[config.mk]
export PLATFORM = ihp-sg13g2
export DESIGN_NAME = mips_run_ctrl
export DESIGN_NICKNAME = d
export VERILOG_FILES = /design/src/rtl/mips_run_ctrl.sv
export SDC_FILE = /design/constraint.sdc
export NUM_CORES = 1
export LEC_CHECK = 0
export BUFFER_PORTS_ARGS = -buffer_cell sg13g2_buf_4
export CORE_AREA = 24 24 154 189
export CTS_CLUSTER_DIAMETER = 30
export DETAILED_ROUTE_END_ITERATION = 6
export DIE_AREA = 0 0 178 213
export PLACE_DENSITY = 0.72
export SLEW_MARGIN = 20
export SYNTH_ARGS = -nofsm -noshare
export SYNTH_HDL_FRONTEND = slang
export SYNTH_SLANG_ARGS = --single-unit
[constraint.sdc]
create_clock -name clk -period 2.9 [get_ports clk]
set_input_delay 0.58 -clock clk [delete_from_list [all_inputs] [get_ports clk]]
set_output_delay 0.58 -clock clk [all_outputs]
set_load 0.01 [all_outputs]
[src/rtl/mips_run_ctrl.sv]
// mips_run_ctrl: reset stretch, run gating, cycle count, halt and timeout detection for the mips core
module mips_run_ctrl #(
   parameter int RST_HOLD    = 4,
   parameter int CNT_W       = 32,
   parameter int TIMEOUT     = 10000,
   parameter int HALT_REPEAT = 3,
   parameter int AUTO_START  = 1
) (
   input  logic             clk,
   input  logic             reset,
   input  logic             start,
   input  logic [31:0]      pc,
   output logic             core_reset,
   output logic             core_en,
   output logic [CNT_W-1:0] cycle_cnt,
   output logic             done,
   output logic             timeout,
   output logic [31:0]      halt_pc
);
   localparam int HW = $clog2(RST_HOLD + 1);
   localparam int SW = $clog2(HALT_REPEAT + 1);
   typedef enum logic [2:0] {RST, HOLD, IDLE, RUN, DONE, TMO} state_t;
   state_t state, state_n;
   logic [HW-1:0] hold_cnt, hold_n;
   logic [SW-1:0] same_cnt, same_n, same_inc;
   logic [31:0] prev_pc, prev_n, hpc_n;
   logic [CNT_W-1:0] cnt_n, cnt_inc;
   logic done_n, tmo_n;
   always_comb begin
      state_n  = state;
      hold_n   = hold_cnt;
      same_n   = same_cnt;
      prev_n   = prev_pc;
      cnt_n    = cycle_cnt;
      done_n   = done;
      tmo_n    = timeout;
      hpc_n    = halt_pc;
      cnt_inc  = (&cycle_cnt) ? cycle_cnt : cycle_cnt + 1'b1;
      // cycle_cnt is zero only on the first RUN cycle, so it doubles as the first-cycle marker
      same_inc = (pc == prev_pc && cycle_cnt != '0) ? same_cnt + 1'b1 : '0;
      case (state)
         RST: begin
            state_n = HOLD;
            hold_n  = '0;
         end
         HOLD: begin
            hold_n = hold_cnt + 1'b1;
            if (hold_cnt == HW'(RST_HOLD - 1)) begin
               state_n = (AUTO_START != 0) ? RUN : IDLE;
               cnt_n   = '0;
               same_n  = '0;
               prev_n  = '0;
            end
         end
         IDLE: if (start) begin
            state_n = RUN;
            cnt_n   = '0;
            same_n  = '0;
            prev_n  = '0;
         end
         RUN: begin
            cnt_n  = cnt_inc;
            prev_n = pc;
            same_n = same_inc;
            if (same_inc == SW'(HALT_REPEAT)) begin
               state_n = DONE;
               done_n  = 1'b1;
               hpc_n   = pc;
            end else if (TIMEOUT != 0 && cnt_inc == CNT_W'(TIMEOUT)) begin
               state_n = TMO;
               tmo_n   = 1'b1;
            end
         end
         DONE, TMO: if (start) begin
            state_n = HOLD;
            hold_n  = '0;
            done_n  = 1'b0;
            tmo_n   = 1'b0;
            hpc_n   = '0;
            cnt_n   = '0;
         end
         default: state_n = RST;
      endcase
   end
   always_ff @(posedge clk or negedge reset) begin
      if (!reset) begin
         state      <= RST;
         hold_cnt   <= '0;
         same_cnt   <= '0;
         prev_pc    <= '0;
         core_reset <= 1'b1;
         core_en    <= 1'b0;
         cycle_cnt  <= '0;
         done       <= 1'b0;
         timeout    <= 1'b0;
         halt_pc    <= '0;
      end else begin
         state      <= state_n;
         hold_cnt   <= hold_n;
         same_cnt   <= same_n;
         prev_pc    <= prev_n;
         core_reset <= (state_n == RST || state_n == HOLD);
         core_en    <= (state_n == RUN);
         cycle_cnt  <= cnt_n;
         done       <= done_n;
         timeout    <= tmo_n;
         halt_pc    <= hpc_n;
      end
   end
endmodule
==> results of run 1 <==
worst min-delay path, stage by stage, from the launching register on:
cell	delay (ns)
dfrbpq_1	0.18
a22oi_1	0.06
inv_1	0.03
layout by cell type (no fill, tap or decap), drive strengths merged, types with 12 or more instances in the layout:
cell type / synthesis / layout
nand2: 21 / 21
and2: 40 / 40
a22oi: 37 / 37
dfrbpq: 108 / 108
nor2: 22 / 22
nor4: 17 / 17
inv: 60 / 64
nand3: 12 / 12
mux2: 34 / 34
nand4: 16 / 16
a21oi: 36 / 36
buf: 44 / 183
o21ai: 53 / 53
a21o: 18 / 18
xor2: 32 / 32
through the flow:
stage          hold slack [ns]  setup slack (ns)  util (%)  std cells
2_1_floorplan            0.285              1.15         -        599
3_3_place_gp             0.297             0.674      55.9        721
3_5_place_dp             0.298             0.559      55.9        721
4_1_cts                  0.307             0.830      59.6        742
5_1_grt                  0.322             0.653      59.6        742
6_report                 0.308             0.807      59.6        742
layout make-up:
type                            instances  area share [%]
Sequential cell                       108            42.2
Timing Repair Buffer                  166            15.5
Clock inverter                          4           0.173
Multi-Input combinational cell        387            33.6
Clock buffer                           17            5.97
Inverter                               60            2.60
sequential cells by signal (all words and copies together), names as in the netlist:
name        flops
state           3
prev_pc        32
halt_pc        32
timeout         1
core_en         1
done            1
same_cnt        2
core_reset      1
cycle_cnt      32
hold_cnt        3
worst min-delay path by stage:
| stage | from | cells past startpoint | end | slack (ns) |
|---|---|---|---|---|
| floorplan | prev_pc[0] | 2 | prev_pc[0] | 0.29 |
| global placement | prev_pc[27] | 2 | prev_pc[27] | 0.30 |
| detailed placement | prev_pc[11] | 2 | prev_pc[11] | 0.30 |
| CTS | prev_pc[11] | 2 | prev_pc[11] | 0.31 |
| global route | prev_pc[17] | 2 | prev_pc[17] | 0.32 |
| finish | prev_pc[26] | 2 | prev_pc[26] | 0.31 |
power by group:
group	internal, mW	switching [mW]
registers	2.00	0.00891
clock network	0.829	0.414
logic	0.0480	0.0542
total	2.88	0.477
layer usage:
metal / routed length [um] / vias up / track usage [%]
Metal2: 12000 / 2176 / 20.6
Metal4: 699 / 0 / 0
Metal3: 8930 / 116 / 11.0
Metal1: - / 2444 / -
Metal5: 0 / - / 0
cells by family (layout without fill, tap and decap cells):
kind of cell,Yosys count,after routing
buffers and inverters,104,247
DFF,108,108
muxes,34,34
AOI/OAI and AO/OA,146,146
and+or+nand+nor,174,174
xor gates and xnor gates,33,33
==> out/results.txt, run 1 <==
R2R depth: 7
Total grt overflow: 0
Slowest stage delay, CP: 0.30 ns
Post-route ant nets: 0
Most frequent cell after synthesis: dfrbpq_1
Filler cells: 1,051
Compound-Gate Fraction of Synth Area: 14.2%
Setup TNS: 0 ns
Hpwl dp: 17,300 um
Worst path bufs/invs: 2
Post_cts resized: 0
Cell mode on critical path: nor4_1
Hold-fix buffers, CTS: 0
Die Y: 213 um
RSZ-0062 raised after global routing: no
Final instance area: 12,600 um^2
Clock Tree Buf Depth: 2
Max-fanout violation count: 1
Post-DR wirelength/cell: 29.1 um
Total GRT Usage: 7.65%
Clk pin slew, worst setup/hold paths: 0.03 ns
Final Power: 3.36 mW
Worst EP arrival: 2.26 ns
Final Cycle Share: 72.2%
Synth cell types: 32
Final setup viols: 0
Yosys warns: 1
WP data required: 3.07 ns
CP Max Fanout: 8
Cts bufs inserted: 17
Post-synthesis simple-gate area fraction: 16.1%
Post-Synthesis Cells: 599
Fin crit period: 2.09 ns
Proportion of synthesized area in mux cells: 5.99%
PD cells: 268 nW/um^2
Rel. slew slack: 78.6%
Synth top area cells: dfrbpq_1 (51%), mux2_1 (6.0%), o21ai_1 (4.7%)
R2r endpoint: cycle_cnt[21]
Main combinational cell family by area after synthesis: simple AND/OR/NAND/NOR gates
First-iteration detailed-routing DRC count: 271
Max Clock Skew: 0.00641 ns
Status: complete, but fails checks
Critical-path top delay cell: nand2_1
List of most frequent post-synthesis cells: dfrbpq_1 (108), inv_1 (60), o21ai_1 (53), and2_1 (40), a22oi_1 (37)
XOR/XNOR share of the synthesized area: 4.65%
CTS H-tree depth: 4
Startpoint types: primary input
Maximum capacitance violations: 0
Mapped cell area: 10,300 um^2
Sequential cell area fraction in the yosys report: 51.4%
Vias per Instance: 6.38
Row cnt: 43
Critical Path End: halt_pc[21]
Syn_nets: 634
Syn avg cell area: 17.2 um^2
Fmax: 0.478 GHz
Setup CP Type: in2reg
Biggest area consumer among synthesized cells: dfrbpq_1
Internal reg-to-reg setup slack: 0.81 ns
CP delay by family, top: simple AND/OR/NAND/NOR gates
Largest net degree at the start of global routing: 17
Drt first pass iters: 4
Fin nets: 775
Max rail drop VDD: 0.00248 V
Synth Flop Type: dfrbpq_1
Setup crit end kind: register
Via count: 4,736
First-pass GRT wire length: 33,000 um
# Taps: 0
Post-Route WL: 21,600 um
Initial antenna violation count: 0
Critical Path, Cell by Cell: buf_4 -> xor2_1 -> nor4_1 -> nand4_1 -> nor4_1 -> nand2_1 -> buf_1 -> mux2_1
FF-to-FF Start: cycle_cnt[4]
Clock sink count: 108
Crit. Startpoint: pc[6]
Root buffer cell: buf_8
Die W: 178 um
Initial core utilization: 48.9%
Area delta synth->final: 21.9%
Hold Crit Class: reg2reg
CTS tree: built
Latest clock arrival within the worst-skew pair: 0.29 ns
Footprint of the multi-input gates: 4220 um^2
DIE AREA: 37,900 um^2
Vias in the first global route: 4,803
Top cell type's share of synthesized area: 51.4%
Setup Buffers After CTS: 0
Max-slew violations: 0
Count of final hold-check violations: 0
IO buf count: 102
Pleak: 632 nW
Share of cells above drive strength 1: 16.4%
Ports: 103
Gpl congestion: 0.567
DP Area: 11,800 um^2
Core area: 21,100 um^2
Worst Tran Pin Value: 0.536 ns
Critical path depth in cells: 8
Register Area: 5290 um^2
Antenna diode count: 0
Yosys reg bits: 108
Failing checks: fanout limit
DRC Markers: 0
No activity file was read; power rests on OpenSTA's default activity.
==> run 2: changes to the inputs <==
- clock period: 2.9 -> 2.1 ns (I/O delays scaled with it)
==> out/results.txt, run 2 (synthesis results as in run 1) <==
Max-slew violations: 0 (unchanged)
First-pass GRT wire length: 33,500 um (+1.7%)
Internal reg-to-reg setup slack: 0.26 ns (-0.55 ns)
Initial antenna violation count: 0 (unchanged)
Row cnt: 43 (unchanged)
Area delta synth->final: 22.8%
Largest net degree at the start of global routing: 17 (unchanged)
Fmax: 0.543 GHz
Failing checks: fanout limit
Clk pin slew, worst setup/hold paths: 0.03 ns (about the same)
Worst path bufs/invs: 1 (-1)
Worst EP arrival: 2.00 ns (-0.26 ns)
DRC Markers: 0 (unchanged)
Setup Buffers After CTS: 0 (unchanged)
Most common cell after layout, fill and taps aside: dfrbpq_1
Pleak: 625 nW (-0.98%)
Fin crit period: 1.84 ns
Total grt overflow: 0 (unchanged)
Fin util: 60.0% (+0.47 points)
Die Y: 213 um (unchanged)
Root buffer cell: buf_8
Top flop regs: cycle_cnt (32), halt_pc (32), prev_pc (32)
Footprint of the multi-input gates: 4220 um^2 (unchanged)
Share of cells above drive strength 1: 17.1% (+0.69 points)
Via count: 4,872 (+2.9%)
DIE AREA: 37,900 um^2 (unchanged)
Vias in the first global route: 4,942 (+2.9%)
Initial core utilization: 48.9% (unchanged)
Setup WS pre-CTS: 0.177 ns (-0.383 ns)
IO buf count: 102 (unchanged)
Drt first pass iters: 5 (+1)
Post-Route WL: 21,400 um (-0.67%)
Slowest stage delay, CP: 0.35 ns (+0.05 ns)
Setup crit end kind: register
Count of final hold-check violations: 0 (unchanged)
Hpwl dp: 17,100 um (-0.98%)
Post-route setup slack: 0.258 ns (-0.549 ns)
PD cells: 367 nW/um^2 (+37%)
CTS tree: built
Die W: 178 um (unchanged)
Final Cycle Share: 87.7%
Vias per Instance: 6.47 (+1.4%)
Core area: 21,100 um^2 (unchanged)
CP Max Fanout: 8 (unchanged)
Filler cells: 1,072 (+2.0%)
Hold Crit Class: reg2reg
Max Clock Skew: 0.0226 ns (+0.0162 ns)
Clock Tree Buf Depth: 2 (unchanged)
Register Area: 5290 um^2 (unchanged)
Post-route ant nets: 0 (unchanged)
Fin nets: 786 (+1.4%)
WP data required: 2.25 ns (-0.82 ns)
Antenna diode count: 0 (unchanged)
CTS H-tree depth: 4 (unchanged)
First-iteration detailed-routing DRC count: 339 (+25%)
RSZ-0062 raised after global routing: no
Post-DR wirelength/cell: 28.5 um (-2.1%)
Startpoint types: register
Gpl congestion: 0.556 (-2.0%)
Critical Path, Cell by Cell: nand4_1 -> or3_1 -> or4_1 -> nor3_1 -> buf_1 -> a21oi_1 -> o21ai_1
Post_cts resized: 0 (unchanged)
Critical-path top delay cell: nand4_1
Status: complete, but fails checks
Maximum capacitance violations: 0 (unchanged)
Worst Tran Pin Value: 0.631 ns (+0.0944 ns)
Final setup viols: 0 (unchanged)
Ports: 103 (unchanged)
Max-fanout violation count: 1 (unchanged)
Total GRT Usage: 7.75% (+0.094 points)
# Taps: 0 (unchanged)
CP delay by family, top: simple AND/OR/NAND/NOR gates
Setup CP Type: reg2reg
Max rail drop VDD: 0.0133 V (+440%)
Hold-fix buffers, CTS: 0 (unchanged)
Latest clock arrival within the worst-skew pair: 0.31 ns (+0.02 ns)
Cts bufs inserted: 17 (unchanged)
Most frequent cells in the layout: dfrbpq_1 (108), buf_4 (103), buf_1 (68)
Setup TNS: 0 ns (unchanged)
Rel. slew slack: 74.8% (-3.8 points)
Clock sink count: 108 (unchanged)
## run 2: cell types whose count changed in the layout (fill, tap and decap cells not counted), sizes merged
cell / change
buf: +11
## run 2: tightest hold or removal path, cell delays in order, from the launching register on
cell and delay, ns:
dfrbpq_1 0.18, a22oi_1 0.06, inv_1 0.03
## run 2: worst paths after layout
path,startpoint,to,cells after the start
min,prev_pc[21],prev_pc[21],2
max,cycle_cnt[2],cycle_cnt[11],7
max reg2reg,cycle_cnt[2],cycle_cnt[11],7
max in group asynchronous,reset,halt_pc[4],4
min reg2reg,prev_pc[21],prev_pc[21],2
min in group asynchronous,reset,cycle_cnt[19],1
## run 2: layout make-up
cell class | count | share of cell area (%)
clock buffer | 17 | 5.92
multi-input combinational | 387 | 33.3
inverter | 60 | 2.58
clock inverter | 4 | 0.172
sequential | 108 | 41.8
timing repair buffer | 177 | 16.2
## run 2: per-stage QoR
step	cells	hold slack (ns)	total power [mW]	area, um^2
floorplan	599	0.285	2.84	10300
global placement	732	0.294	2.94	11900
detailed placement	732	0.298	2.94	11900
CTS	753	0.305	4.67	12600
global route	753	0.258	4.76	12600
finish	753	0.307	4.64	12600
## run 2: power breakdown
part           switching (mW)  internal (mW)
combinational          0.0737         0.0671
clock                   0.572           1.15
sequential             0.0120           2.77
total                   0.658           3.98
## run 2: layer usage
metal | vias to the layer above | global-route usage [%] | wire [um]
Metal2 | 2267 | 20.2 | 11500
Metal1 | 2469 | - | -
Metal3 | 136 | 11.5 | 9200
Metal4 | 0 | 0.190 | 728
Metal5 | - | 0 | 0
==> run 3: changes to the inputs <==
- CORE_AREA: 24 24 154 189 -> 24 24 146 179
- DIE_AREA: 0 0 178 213 -> 0 0 170 203
- PLACE_DENSITY: 0.72 -> 0.81
==> out/results.txt, run 3 (synthesis results as in run 1) <==
Status: complete, but fails checks
Failing checks: fanout limit
Setup crit end kind: register
Hold depth: 2 (unchanged)
Hpwl dp: 16,900 um (-1.1%)
R2R depth: 7 (unchanged)
Worst EP arrival: 1.98 ns (-0.02 ns)
Clk pin slew, worst setup/hold paths: 0.03 ns (about the same)
Fin nets: 778 (-1.0%)
Max-fanout violation count: 1 (unchanged)
FF-to-FF Start: cycle_cnt[2]
DRT Metal2 WL: 11,600 um (+0.83%)
Pint: 3.98 mW (about the same)
Worst hold slack: 0.307 ns (+0.000550 ns)
Via count: 4,866 (-0.12%)
Hold Crit Class: reg2reg
Metal4 Wirelength: 713 um (-2.1%)
First-pass GRT wire length: 34,000 um (+1.6%)
DP Area: 11,800 um^2 (-0.47%)
Slowest stage delay, CP: 0.34 ns (about the same)
Final Cycle Share: 86.4% (-1.3 points)
RSZ-0062 raised after global routing: no
CTS tree: built
Die Y: 203 um (-4.7%)
Top layer in use: Metal4
Die W: 170 um (-4.5%)
Root buffer cell: buf_8
Max rail drop VDD: 0.00698 V (-47%)
Total GRT Usage: 8.54% (+0.79 points)
IO buf count: 102 (unchanged)
Area delta synth->final: 22.3%
Drt first pass iters: 4 (-1)
Switching Power: 0.653 mW (-0.71%)
Setup CP Type: reg2reg
Fmax: 0.551 GHz (+1.5%)
Post-route setup slack: 0.286 ns (+0.0275 ns)
Fin crit period: 1.81 ns (-0.0275 ns)
Routed wire length on Metal3: 8990 um (-2.3%)
Gpl congestion: 0.547 (-1.5%)
Pleak: 466 nW (-25%)
CP Max Fanout: 7 (-1)
Top flop regs: cycle_cnt (32), halt_pc (32), prev_pc (32)
Vias per Instance: 6.53 (+0.95%)
Setup WS pre-CTS: 0.200 ns (+0.0231 ns)
Total grt overflow: 0 (unchanged)
Largest net degree at the start of global routing: 17 (unchanged)
Maximum capacitance violations: 0 (unchanged)
CP delay by family, top: simple AND/OR/NAND/NOR gates
PD cells: 368 nW/um^2 (+0.31%)
Post_cts resized: 0 (unchanged)
Row cnt: 40 (-7.0%)
# Taps: 0 (unchanged)
WP data required: 2.26 ns (about the same)
Startpoint types: register
CTS H-tree depth: 4 (unchanged)
Sw Ratio: 14.1% (-0.083 points)
Most common cell after layout, fill and taps aside: dfrbpq_1
Reg power frac: 60.0% (about the same)
Clock Tree Buf Depth: 2 (unchanged)
Setup TNS: 0 ns (unchanged)
Clk pwr share: 36.9% (-0.2 points)
Critical path depth in cells: 7 (unchanged)
Cts bufs inserted: 17 (unchanged)
DIE AREA: 34,500 um^2 (-9.0%)
Post-route ant nets: 0 (unchanged)
Setup Buffers After CTS: 0 (unchanged)
Antenna diode count: 0 (unchanged)
Max-slew violations: 0 (unchanged)
Final instance area: 12,600 um^2 (-0.45%)
Initial antenna violation count: 0 (unchanged)
Post-Route WL: 21,300 um (-0.61%)
Final setup viols: 0 (unchanged)
Worst Tran Pin Value: 0.344 ns (-0.287 ns)
Rel. slew slack: 86.3% (+11 points)
DRC Markers: 0 (unchanged)
Crit. Startpoint: cycle_cnt[2]
Latest clock arrival within the worst-skew pair: 0.30 ns (about the same)
Critical-path top delay cell: nand4_1
Initial core utilization: 55.9% (+7.0 points)
Ports: 103 (unchanged)
Critical hold path startpoint: prev_pc[3]
Final Power: 4.63 mW (-0.13%)
Count of final hold-check violations: 0 (unchanged)
Share of cells above drive strength 1: 17.4% (+0.32 points)
Combinational group share of total power: 3.1% (about the same)
Hold-fix buffers, CTS: 0 (unchanged)
Most frequent cells in the layout: dfrbpq_1 (108), buf_4 (103), inv_1 (64)
Vias in the first global route: 4,949 (+0.14%)
Critical Path, Cell by Cell: nand4_1 -> or3_1 -> or4_1 -> nor3_1 -> buf_2 -> a21oi_1 -> o21ai_1
Clock sink count: 108 (unchanged)
Core area: 18,400 um^2 (-12%)
First-iteration detailed-routing DRC count: 309 (-8.8%)
Worst path bufs/invs: 1 (unchanged)
Max Clock Skew: 0.00768 ns (-0.0150 ns)
Post-DR wirelength/cell: 28.6 um (+0.46%)
run 3: per-stage QoR:
stage	cells	utilization, %
2_1_floorplan	599	-
3_3_place_gp	724	64.1
3_5_place_dp	724	64.1
4_1_cts	745	68.3
5_1_grt	745	68.3
6_report	745	68.3
run 3: cell type report:
class	count	area [um^2]
fillers	852	5840
flip-flops and latches	108	5290
multi-input cells	387	4220
repair buffers	169	1990
clock buffers	17	749
inverters	60	327
clock inverters	4	21.8
run 3: worst paths after layout:
kind	end	slack (ns)
worst max-delay path	cycle_cnt[8]	0.29
worst min-delay path	prev_pc[3]	0.31
worst max register to register	cycle_cnt[8]	0.29
worst min register to register	prev_pc[3]	0.31
max in group asynchronous	prev_pc[6]	1.14
min in group asynchronous	prev_pc[11]	0.47
run 3: power groups by stage:
stage | logic (mW) | registers (mW) | clock network, mW
after CTS | 0.143 | 2.78 | 1.74
after global routing | 0.155 | 2.78 | 1.81
after floorplan | 0.0440 | 2.80 | 0
after global placement | 0.136 | 2.80 | 0
final | 0.142 | 2.78 | 1.71
after detailed placement | 0.140 | 2.80 | 0
run 3: routing by layer:
metal	global-route usage, %	vias to the layer above
Metal1	-	2444
Metal2	22.5	2289
Metal3	12.6	133
Metal4	0.0642	0
Metal5	0	-
run 3: worst min-delay path, cell delays in order, from the launching register on:
cell,delay [ns]
dfrbpq_1,0.18
a22oi_1,0.06
inv_1,0.03
